## src/rtl/pwm_pkg.sv

```systemverilog
// Shared types and constants for the tick-driven PWM generator.
// Latency: n/a (declarations only).
// Backpressure: n/a.
package pwm_pkg;

   // Default counter / period / duty width.
   localparam int PWM_WIDTH = 8;

   // Counter-width value type at the default width.
   typedef logic [PWM_WIDTH-1:0] pwm_cnt_t;

endpackage

```

## src/rtl/pwm_gen_edge_rise_det.sv

```systemverilog
// One-register rising-edge detector for a divider level output.
// Latency: rise is combinational from d, valid in the cycle d is first seen high.
// Backpressure: none; every rising edge yields exactly one single-cycle pulse.
module edge_rise_det (
   input  logic clk,
   input  logic rst,
   input  logic d,
   output logic rise
);

   logic d_q;

   // Remember the previous level; cleared on reset so a level held high
   // through reset release is reported as one rise.
   always_ff @(posedge clk) begin
      if (rst) begin
         d_q <= 1'b0;
      end else begin
         d_q <= d;
      end
   end

   assign rise = d & ~d_q;

endmodule

```

## src/rtl/pwm_gen.sv

```systemverilog
// Tick-driven PWM generator: period counter on divider ticks, registered PWM and wrap strobe.
// Latency: cnt updates one edge after tick_rise; pwm_out lags cnt by one clock.
// Backpressure: none. Optional macro PWM_SHADOW_EN defers period/duty changes to the period boundary.
module pwm_gen
   import pwm_pkg::*;
#(
   parameter int WIDTH = PWM_WIDTH
) (
   input  logic             clk,
   input  logic             rst,
   input  logic             tick_in,
   input  logic             en,
   input  logic [WIDTH-1:0] period,
   input  logic [WIDTH-1:0] duty,
   output logic             pwm_out,
   output logic             period_end,
   output logic [WIDTH-1:0] cnt
);

   logic             tick_rise;
   logic [WIDTH-1:0] period_act;
   logic [WIDTH-1:0] duty_act;
   logic             wrap;

   logic [WIDTH-1:0] cnt_q, cnt_d;
   logic             pe_q, pe_d;
   logic             pwm_q, pwm_d;

   edge_rise_det u_tick_edge (
      .clk  (clk),
      .rst  (rst),
      .d    (tick_in),
      .rise (tick_rise)
   );

   // A counting tick that lands on (or beyond) the last count closes the period.
   assign wrap = en & tick_rise & (cnt_q >= period_act);

`ifdef PWM_SHADOW_EN
   logic [WIDTH-1:0] period_sh_q;
   logic [WIDTH-1:0] duty_sh_q;

   // Shadow copies reload only at a period boundary or while idle, so a
   // running period never sees a half-applied setting.
   always_ff @(posedge clk) begin
      if (rst) begin
         period_sh_q <= '0;
         duty_sh_q   <= '0;
      end else if (!en || wrap) begin
         period_sh_q <= period;
         duty_sh_q   <= duty;
      end
   end

   assign period_act = period_sh_q;
   assign duty_act   = duty_sh_q;
`else
   // Settings act immediately; the >= wrap test keeps a lowered period safe.
   assign period_act = period;
   assign duty_act   = duty;
`endif

   // Next-state for counter, wrap strobe and PWM level.
   always_comb begin
      cnt_d = cnt_q;
      pe_d  = 1'b0;
      pwm_d = 1'b0;
      if (!en) begin
         cnt_d = '0;
      end else begin
         pwm_d = (cnt_q < duty_act);
         if (tick_rise) begin
            if (cnt_q >= period_act) begin
               cnt_d = '0;
               pe_d  = 1'b1;
            end else begin
               cnt_d = cnt_q + WIDTH'(1);
            end
         end
      end
   end

   // State registers; reset overrides enable and ticks.
   always_ff @(posedge clk) begin
      if (rst) begin
         cnt_q <= '0;
         pe_q  <= 1'b0;
         pwm_q <= 1'b0;
      end else begin
         cnt_q <= cnt_d;
         pe_q  <= pe_d;
         pwm_q <= pwm_d;
      end
   end

   assign cnt        = cnt_q;
   assign period_end = pe_q;
   assign pwm_out    = pwm_q;

endmodule

```

## config.mk

```make
export PLATFORM = asap7
export DESIGN_NAME = pwm_gen
export DESIGN_NICKNAME = d
export VERILOG_FILES = /design/src/rtl/pwm_pkg.sv /design/src/rtl/pwm_gen_edge_rise_det.sv /design/src/rtl/pwm_gen.sv
export SDC_FILE = /design/constraint.sdc
export NUM_CORES = 1
export LEC_CHECK = 0
export ABC_AREA = 1
export BUFFER_PORTS_ARGS = -buffer_cell BUFx4_ASAP7_75t_R
export CORE_UTILIZATION = 40
export CORNER = WC
export DETAILED_ROUTE_END_ITERATION = 7
export GPL_TIMING_DRIVEN = 0
export HOLD_SLACK_MARGIN = 10.0
export PLACE_DENSITY = 0.7
export SETUP_SLACK_MARGIN = 15.0
export SLEW_MARGIN = 20
export SYNTH_ARGS = -nofsm -noshare
export SYNTH_HDL_FRONTEND = slang
export SYNTH_SLANG_ARGS = --single-unit
```

## constraint.sdc

```tcl
# times in ps, capacitances in fF
create_clock -name clk -period 450 [get_ports clk]
set_input_delay 45 -clock clk [delete_from_list [all_inputs] [get_ports clk]]
set_output_delay 45 -clock clk [all_outputs]
set_load 0.5 [all_outputs]
```

# [Yosys cells after proc, flatten, opt, wreduce, memory -nomap -nowiden]
# Index checks and enable logic that the tools add are counted.
# Widths: inputs -> output; s select.
[word_totals] ff_bits=11 input_bits=20 output_inout_bits=10 word_cells=15
[op_classes] addsub=1 n_lt_le_gt_ge=2 mux=2 bitwise_logic=4 n_reduce_logical=2
[ops] cell="$add 8x1->8 const B" n=1
[ops] cell="$ge 8x8->1" n=1
[ops] cell="$lt 8x8->1" n=1
[ops] cell="$mux 8" n=1
[ops] cell="$not 1->1" n=3
[ops] cell="$reduce_or 3->1" n=1
[ops] cell="$reduce_or 2->1" n=1
[ops] cell="$and 1x1->1" n=1
[ops] cell="$mux 1" n=1

# [Depth between registers and ports, before layout]
# Gate-level depths: netlist of the first run.
[logic_depth] ltp_word=4 depth_mapped=7 ltp_nobuf=7

# [Hierarchy]
# A second synthesis of the first run with hierarchy kept.
[unflattened] cells_unflattened=108 hier_area_um2=13.166
[modules_own_cells] mod="pwm_gen" n_inst=1 cells_each=104 area_each_um2=12.524 seq_area_each_um2=2.916
[modules_own_cells] mod="edge_rise_det" n_inst=1 cells_each=4 area_each_um2=0.642 seq_area_each_um2=0.292

# [Least setup slack after synthesis of the first run]
# Ideal clock, no wire load.
[synth_path] path_kind="register -> register" from="register cnt_q[2], in the netlist cnt[2]" to="register cnt_q[6], in the netlist cnt[6]" setup_time_ps=29.8 t_arrival_ps=304.4 required_time_ps=420.2 slack_ps=115.7 stages_incl_launch_ff=7 path_buffers=0 period_less_slack_ps=334.3 path_cell_list="DFFHQNx1 > INVx1 > NAND3x1 > NOR3x1 > NAND2x1 > XOR2x2 > NOR2x1"
[synth_between] elab_chain_len=2 word_cells_on_any_way=3 classes_between="add/sub: 1; order compare: 1; mux: 1"
[synth_lines] element="from (decl)" line_no="pwm_gen.sv:25" rtl="logic [WIDTH-1:0] cnt_q, cnt_d;"
[synth_lines] element="from (signal assigned)" line_no="pwm_gen.sv:90" rtl="cnt_q <= cnt_d;"
[synth_lines] element="$add 8x1->8 / $ge 8x8->1 (equally long branches)" line_no="pwm_gen.sv:77, pwm_gen.sv:73"
[synth_lines] element="$mux 8 (*)" line_no="pwm_gen.sv:73" rtl="if (cnt_q >= period_act) begin"
# Every way passes the cells marked *; elsewhere a longest branch is shown, timed or not.
# A chain may end at the register's enable or synchronous reset.

# [Final worst setup path of the first run]
# Ends and elaborated chain as after synthesis.

==> results of run 1 <==
-- worst max-delay path, stage by stage (launching register included) --
cell and delay, ps:
DFFHQNx1 110, INVx1 44, NAND3x1 48, NOR3x1 38
NAND2x1 34, XOR2x2 47, NOR2x1 17
-- per-layer routing --
metal | track usage | part of all wire | vias up | routed length (um)
M1 | - | - | 396 | -
M7 | 0 | 0 | - | 0
M6 | 0 | 0 | 0 | 0
M4 | 0.01426 | 0.049 | 24 | 10
M3 | 0.09283 | 0.47 | 39 | 95
M5 | 0.02838 | 0.093 | 0 | 19
M2 | 0.08729 | 0.38 | 437 | 78
-- cells in the final DEF, fill, tap and decap left out --
master / instances
BUFx3: 3
AOI22x1: 1
INVx1: 20
OAI22x1: 2
MAJx2: 1
OA21x2: 2
NAND2x1: 10
AO22x1: 2
NOR3x1: 2
DFFHQNx1: 11
AND2x2: 1
NOR2x1: 23
AOI21x1: 5
OAI21x1: 4
BUFx2: 5
XOR2x2: 12
AO21x1: 3
NAND3x1: 1
BUFx4: 29
OA211x2: 1
AND3x1: 2
BUFx4f: 1
-- timing repair --
action                    4_1_cts  5_1_grt
hold endpoints to repair        1        0
setup buffers                   0        0
hold buffers                    1        0
-- cell families (layout without fill, tap and decap cells) --
logic type                 after synthesis  count (layout)  synth area share
AOI/OAI and AO/OA                       20              20            0.1869
DFF                                     11              11            0.2570
xor gates and xnor gates                12              12            0.1542
adders and majority gates                1               1           0.01051
buffers and inverters                   24              58            0.1005
and+or+nand+nor                         39              39            0.2909
-- cells in the mapped netlist --
cell type / number
OAI22x1: 2
BUFx3: 3
OA211x2: 1
XOR2x2: 12
AND2x2: 1
NOR2x1: 23
INVx1: 20
AND3x1: 2
DFFHQNx1: 11
AO22x1: 2
AOI21x1: 5
BUFx4f: 1
AO21x1: 3
NAND3x1: 1
OAI21x1: 4
NAND2x1: 10
MAJx2: 1
AOI22x1: 1
OA21x2: 2
NOR3x1: 2
-- power by group through the flow --
stage / Clock [W] / Combinational, W / Sequential [W]
floorplan: 0 / 0.00000543 / 0.0000242
global placement: 0 / 0.0000106 / 0.0000242
detailed placement: 0 / 0.0000107 / 0.0000242
CTS: 0.0000146 / 0.0000109 / 0.0000233
global route: 0.0000154 / 0.0000112 / 0.0000233
finish: 0.0000145 / 0.0000107 / 0.0000233
-- cell type report --
class	instances	area [sq um]
fill	171	12.77
multi-input combinational	72	8.019
sequential	11	3.208
timing repair buffer	30	3.033
tap	40	1.166
inverter	20	0.8748
buffer	4	0.3791
clock buffer	4	0.2916
-- through the flow --
step / setup WS [ps] / std cells / total power [W] / cell area, sq um / utilization
3_5_place_dp: 90.69 / 176 / 0.00003490 / 16.61 / 0.5583
2_1_floorplan: 115.7 / 107 / 0.00002959 / 12.48 / -
3_3_place_gp: 94.18 / 176 / 0.00003475 / 16.61 / 0.5583
6_report: 89.09 / 181 / 0.00004856 / 16.97 / 0.5706
4_1_cts: 83.36 / 181 / 0.00004883 / 16.97 / 0.5706
5_1_grt: 74.84 / 181 / 0.00004991 / 16.97 / 0.5706
-- flip-flops by register name, indices dropped and copies added, names as in the netlist --
| signal | count |
|---|---|
| cnt | 8 |
| period_end | 1 |
| pwm_out | 1 |
| u_tick_edge.d_q | 1 |
-- path summary, 6_finish.rpt --
path              startpoint               to  slack (ps)
setup / recovery      cnt[2]           cnt[6]          89
hold / removal       tick_in  u_tick_edge.d_q          25
setup reg to reg      cnt[2]           cnt[6]          89
hold reg to reg       cnt[7]           cnt[7]         132
==> run metrics, run 1 <==
outcome=complete, no violations; P&R area growth vs syn=35.99%; TritonRoute pass-1 iters=2; diode count=0; CTS buffer count=3; final hold viol count=0; Wirelength per Cell=1.127 um; Net Sw Power=0.00001215 W; Routed WL=204 um; Clock transition at path regs=32 ps; share of layout cells above drive strength 1=0.3901; clock share of power=0.298; skew final=3.433 ps; period utilisation layout=0.8020; Mapped Nets=127; DRT iter0 DRCs=2; CP max FO=6; H-tree Lvls=1; HPWL after DPL=183.8 um; depth of the worst register-to-register path=6; fin nets=162; vias in the first global route=979; register share of total power=0.481; CP endpoint kind=flip-flop; Synth Register Bits=11; largest net degree at the start of global routing=9; CTS root buffer=BUFx2; Area contributors post-synth=DFFHQNx1, NOR2x1, XOR2x2; static leakage power=224.6 nW; ANT nets after route=0; critical path class=reg -> reg; worst vdd ir=1548 uV; biggest area consumer among synthesized cells=DFFHQNx1; P_int=0.00003618 W; initial core utilization=0.4196; gr usage total=0.04540; Die Wd=7.585 um; share of the synthesized area in the top cell type=0.2570; die height=7.585 um; Ys Warns=1; syn_area_per_cell=0.1166 sq um; via count=896; drc violations=0; core area=29.74 sq um; max-cap violations=0; io pins=30; max-slew violation count=0; Sum Neg Setup Slack=0 ps; Tmin final=360.9 ps; actual slew at the worst max-slew pin=145.8 ps; CTS tree=built; post-synthesis instance total=107; routability cong.=0.4618; first-pass GRT wire length=346 um; FP Rows=20; Setup violations, final=0; Via-to-Cell Ratio=4.950; sw frac=0.2502; Seq/Total Area, Yosys=0.2570; pwr/cell area=2861 nW/um^2; Port Buffer Count=29; Clock Latency Late Sink=58 ps; combinational power share=0.221; # resized after CTS=0; Relative slew margins=0.5445; crit path DAT=397 ps; Cell Area, Synth=12.48 sq um; type of origin of the critical path=flip-flop; Max Buffers Root-to-Sink=2; Unique masters post-synth=20; Critical Path RT=486 ps; GRT overflow=0; Fmax=2771 MHz; RSZ-0062 raised after global routing=false; DIE AREA=57.53 sq um; CTS sink cnt=11; hold depth=3; class of the worst hold path=in -> reg; final hold slack=25.10 ps
(Power assumes the default switching activity.)
==> inputs of run 2 (changes only) <==
- clock period: 450 -> 350 ps (I/O delays scaled with it)
==> run 2 against run 1 <==
  * Global-route usage grew 0.26 points
  * Clock power grew 28%
  * Via count grew 13%
  * Final area grew 9.9%
  * Non-clock buffer count grew 18
  * Critical path type unchanged
  * Highest routed layer unchanged
==> run metrics, run 2 (same netlist as run 1, synthesis figures left out) <==
outcome=complete, no violations (unchanged); depth of the worst register-to-register path=8 (was 6); GRT overflow=0 (unchanged); routability cong.=0.4618 (unchanged); RR Startpoint=cnt[7] (was cnt[2]); WL M4=12 um (was 10 um); Tmin final=332.9 ps (was 360.9 ps); Setup WS pre-CTS=-9.312 ps (was 90.69 ps); CTS buffer count=3 (unchanged); Max Buffers Root-to-Sink=2 (unchanged); worst-path cell chain=BUFx6f, XOR2x2, NAND2x2, OAI21x1, AOI21x1, OAI21x1, BUFx6f, NOR2x1 (was INVx1, NAND3x1, NOR3x1, NAND2x1, XOR2x2, NOR2x1); P&R area growth vs syn=49.42% (was 35.99%); die height=7.585 um (unchanged); share of layout cells above drive strength 1=0.4717 (was 0.3901); final hold viol count=0 (unchanged); CP max stage cell=DFFHQNx1 (unchanged); CTS root buffer=BUFx2 (unchanged); type of origin of the critical path=flip-flop (unchanged); actual slew at the worst max-slew pin=97.70 ps (was 145.8 ps); final worst slack=17.13 ps (was 89.09 ps); CTS sink cnt=11 (unchanged); R2R setup slack=17 ps (was 89 ps); Wirelength per Cell=1.131 um (was 1.127 um); Critical Path RT=389 ps (was 486 ps); period utilisation layout=0.9511 (was 0.8020); Routed WL=225 um (was 204 um); delay-heaviest family, CP=flip-flops (was simple AND/OR/NAND/NOR gates); gr usage total=0.04801 (was 0.04540); pwr/cell area=3398 nW/um^2 (was 2861 nW/um^2); crit-path max cell delay=85 ps (was 110 ps); Port Buffer Count=29 (unchanged); Clock Latency Late Sink=58 ps (about the same); skew final=4.002 ps (was 3.433 ps); Fmax=3004 MHz (was 2771 MHz); Placed Area=16.61 sq um (unchanged); max-cap violations=0 (unchanged); DRT iter0 DRCs=2 (unchanged); via count=1,010 (was 896); ANT nets after route=0 (unchanged); HPWL after DPL=183.8 um (unchanged); DIE AREA=57.53 sq um (unchanged); initial core utilization=0.4196 (unchanged); drc violations=0 (unchanged); static leakage power=262.0 nW (was 224.6 nW); core area=29.74 sq um (unchanged); vias in the first global route=1,023 (was 979); Bufs and invs on worst path=2 (was 1); Via-to-Cell Ratio=5.075 (was 4.950); first-pass GRT wire length=365 um (was 346 um); TritonRoute pass-1 iters=2 (unchanged); Die Wd=7.585 um (unchanged); worst vdd ir=1966 uV (was 1548 uV); wire length on M3=110 um (was 95 um); hold depth=3 (unchanged); fin nets=180 (was 162); HP Start=tick_in (unchanged); max-slew violation count=0 (unchanged); total power=0.00006337 W (was 0.00004856 W); largest net degree at the start of global routing=8 (was 9); class of the worst hold path=in -> reg (unchanged); CP max FO=6 (unchanged); diode count=0 (unchanged); commonest non-fill, non-tap cell in the layout=BUFx4 (unchanged); CP endpoint kind=flip-flop (unchanged); critical path class=reg -> reg (unchanged); FP Rows=20 (unchanged); RSZ-0062 raised after global routing=true (was false); post-route cell area=18.65 sq um (was 16.97 sq um); CTS tree=built (unchanged); Relative slew margins=0.6947 (was 0.5445); H-tree Lvls=1 (unchanged); M2 wire length=82 um (was 78 um); io pins=30 (unchanged); # fillers=171 (unchanged); crit path DAT=372 ps (was 397 ps); Setup violations, final=0 (unchanged); Clock transition at path regs=33 ps (was 32 ps); Hold EP=u_tick_edge.d_q (unchanged); Reg-to-Reg End=cnt[0] (was cnt[6]); most frequent cells in the layout=BUFx4, NOR2x1, INVx1 (unchanged); max FFs per register=8 (unchanged)
-- run 2: through the flow --
stage / hold WS, ps / utilization / instances / TNS, ps
after floorplan: 29.83 / - / 107 / 0
final: 14.74 / 0.6270 / 199 / 0
after detailed placement: 65.33 / 0.5583 / 176 / -61.30
after global placement: 64.42 / 0.5583 / 176 / -8.183
after global routing: 14.72 / 0.6270 / 199 / 0
after CTS: 15.10 / 0.6044 / 192 / 0
-- run 2: cell type report --
type,instances,area (sq um),share of cell area
Buffer,4,0.4666,0.02502
Sequential cell,11,3.208,0.1720
Inverter,20,0.8748,0.04691
Tap cell,40,1.166,0.06255
Multi-Input combinational cell,72,8.136,0.4363
Timing Repair Buffer,48,4.505,0.2416
Clock buffer,4,0.2916,0.01564
-- run 2: worst max path at each step --
stage | cells past startpoint | slack [ps] | end | startpoint
after floorplan | 6 | 16 | cnt[6] | cnt[2]
after global placement | 6 | -6 | cnt[6] | cnt[2]
after detailed placement | 7 | -9 | cnt[7] | cnt[7]
after CTS | 8 | 17 | cnt[1] | cnt[4]
after global routing | 8 | 7 | cnt[0] | cnt[7]
final | 8 | 17 | cnt[0] | cnt[7]
-- run 2: power by group --
| part | internal (W) | switching (W) |
|---|---|---|
| combinational | 0.00000857 | 0.00000620 |
| clock | 0.00000900 | 0.00000951 |
| sequential | 0.0000296 | 0.000000202 |
-- run 2: per-layer routing --
| layer | up-vias | global-route usage | share of wire |
|---|---|---|---|
| M1 | 432 | - | - |
| M6 | 0 | 0 | 0 |
| M5 | 0 | 0.02838 | 0.084 |
| M7 | - | 0 | 0 |
| M3 | 48 | 0.09826 | 0.49 |
| M2 | 506 | 0.09435 | 0.36 |
| M4 | 24 | 0.01426 | 0.053 |
-- run 2: tightest hold or removal path, delay by kind of cell --
| kind | cells | cell delay, ps |
|---|---|---|
| buf+inv | 2 | 48 |
| simple gates | 1 | 13 |
-- run 2: timing repair --
| item | CTS | global route |
|---|---|---|
| endpoints found under the setup margin | 8 | 8 |
| pin swaps | 2 | 7 |
| endpoints found under the hold margin | 1 | 0 |
| gates resized for setup | 2 | 3 |
| setup buffers | 11 | 7 |
| hold buffers | 1 | 0 |
| gates cloned | 0 | 0 |
==> inputs of run 3 (changes only) <==
- CORE_UTILIZATION: 40 -> 25
- PLACE_DENSITY: 0.7 -> 0.5
==> run 3 against run 2 <==
  * Clock skew increased by 0.17 ps
  * Largest cell class unchanged
  * Worst setup slack improved by 1.1 ps
  * Sequential cell count unchanged
  * Largest power group unchanged
  * Count of clock-buffer cells in the layout unchanged
  * Cell count increased by 4.0%
==> run metrics, run 3 (same netlist as run 1, synthesis figures left out) <==
HPWL after DPL=206.2 um (was 183.8 um); TritonRoute pass-1 iters=2 (unchanged); worst vdd ir=1248 uV (was 1966 uV); Clock transition at path regs=32 ps (was 33 ps); end of the critical path=cnt[2] (was cnt[0]); critical path class=reg -> reg (unchanged); CTS buffer count=3 (unchanged); Setup violations, final=0 (unchanged); Post-Layout Cell Count=207 (was 199); total power=0.00006310 W (was 0.00006337 W); io pins=30 (unchanged); die height=9.065 um (was 7.585 um); largest net degree at the start of global routing=8 (unchanged); RSZ-0062 raised after global routing=true (unchanged); ANT nets after route=0 (unchanged); type of origin of the critical path=flip-flop (unchanged); DRT iter0 DRCs=14 (was 2); Via-to-Cell Ratio=4.763 (was 5.075); share of layout cells above drive strength 1=0.4713 (was 0.4717); CTS root buffer=BUFx2 (unchanged); static leakage power=263.9 nW (was 262.0 nW); max-cap violations=0 (unchanged); Placed Area=16.90 sq um (was 16.61 sq um); fin nets=178 (was 180); # fillers=262 (was 171); period utilisation layout=0.9478 (was 0.9511); Tmin final=331.7 ps (was 332.9 ps); M2 wire length=87 um (was 82 um); Port Buffer Count=29 (unchanged); max-slew violation count=0 (unchanged); most frequent cells in the layout=BUFx4, NOR2x1, INVx1 (unchanged); Worst Setup SP=cnt[7] (unchanged); Sequential Area=3.208 sq um (unchanged); Wirelength per Cell=1.237 um (was 1.131 um); placed cell count=186 (was 176); actual slew at the worst max-slew pin=94.93 ps (was 97.70 ps); diode count=0 (unchanged); R2R setup slack=18 ps (was 17 ps); Clock Latency Late Sink=58 ps (about the same); max FFs per register=8 (unchanged); Reg-to-Reg End=cnt[2] (was cnt[0]); CP endpoint kind=flip-flop (unchanged); Die Wd=9.065 um (was 7.585 um); skew final=4.173 ps (was 4.002 ps); via count=986 (was 1,010); CTS sink cnt=11 (unchanged); FP Rows=25 (was 20); outcome=complete, no violations (unchanged); Critical Path RT=392 ps (was 389 ps); class of the worst hold path=in -> reg (unchanged); GRT overflow=0 (unchanged); drc violations=0 (unchanged); Relative slew margins=0.7033 (was 0.6947); RR Startpoint=cnt[7] (unchanged); P&R area growth vs syn=51.17% (was 49.42%); routability cong.=0.4869 (was 0.4618); H-tree Lvls=1 (unchanged); final hold slack=14.09 ps (was 14.74 ps); depth of the worst register-to-register path=8 (unchanged); gr usage total=0.04211 (was 0.04801); Max Buffers Root-to-Sink=2 (unchanged); pwr/cell area=3345 nW/um^2 (was 3398 nW/um^2); WL M4=18 um (was 12 um); final hold viol count=0 (unchanged); Fmax=3014 MHz (was 3004 MHz); first-pass GRT wire length=417 um (was 365 um); Routed WL=256 um (was 225 um); initial core utilization=0.2634 (was 0.4196); Sum Neg Setup Slack=0 ps (unchanged); CTS tree=built (unchanged); multi-input logic area=8.136 sq um (unchanged); HP Start=tick_in (unchanged); CP max FO=5 (was 6); commonest non-fill, non-tap cell in the layout=BUFx4 (unchanged); post-route cell area=18.87 sq um (was 18.65 sq um); wire length on M3=127 um (was 110 um); DIE AREA=82.17 sq um (was 57.53 sq um); vias in the first global route=1,080 (was 1,023); crit path DAT=374 ps (was 372 ps); core area=47.39 sq um (was 29.74 sq um)
-- run 3: worst max-delay path: stages, from the launching register on --
cell and delay (ps):
DFFHQNx1 84, BUFx6f 35, XOR2x2 43, NAND2x2 22, NOR2x1 21, AOI21x1 28
OAI21x1 21, BUFx3 42, NOR2x1 17
-- run 3: timing repair --
item	CTS	global route
setup endpoints to repair	8	10
gates resized for setup	2	3
hold endpoints to repair	1	0
setup buffers	15	1
hold buffers	1	0
pin swaps	2	2
-- run 3: area by class of cell --
class / count / area share
repair buffers: 46 / 0.2372
plain buffers: 4 / 0.02164
well taps: 50 / 0.07728
multi-input cells: 72 / 0.4312
clock buffers: 4 / 0.01546
inverters: 20 / 0.04714
flip-flops and latches: 11 / 0.1700
-- run 3: worst min path at each step --
stage,slack (ps),endpoint,depth (start not counted)
final,14,u_tick_edge.d_q,3
after global routing,12,u_tick_edge.d_q,3
after CTS,12,u_tick_edge.d_q,3
after detailed placement,65,u_tick_edge.d_q,2
after global placement,65,u_tick_edge.d_q,2
after floorplan,30,u_tick_edge.d_q,1
-- run 3: power breakdown --
| group | internal (W) | switching, W | leakage, nW |
|---|---|---|---|
| logic | 0.00000851 | 0.00000614 | 232 |
| clock network | 0.00000899 | 0.00000935 | 3.77 |
| registers | 0.0000296 | 0.000000204 | 28.4 |
-- run 3: routing by layer --
layer / vias to the layer above / GRT usage / share of wire
M1: 428 / - / -
M2: 490 / 0.07498 / 0.34
M5: 0 / 0.02273 / 0.090
M4: 23 / 0.02017 / 0.070
M6: 0 / 0 / 0
M3: 45 / 0.08739 / 0.50
M7: - / 0 / 0
-- run 3: stage by stage --
| stage | setup slack (ps) | utilization |
|---|---|---|
| 6_report | 18.26 | 0.3982 |
| 5_1_grt | 2.736 | 0.3982 |
| 4_1_cts | 16.84 | 0.3945 |
| 3_5_place_dp | -8.253 | 0.3566 |
| 2_1_floorplan | 15.74 | - |
| 3_3_place_gp | -8.601 | 0.3566 |
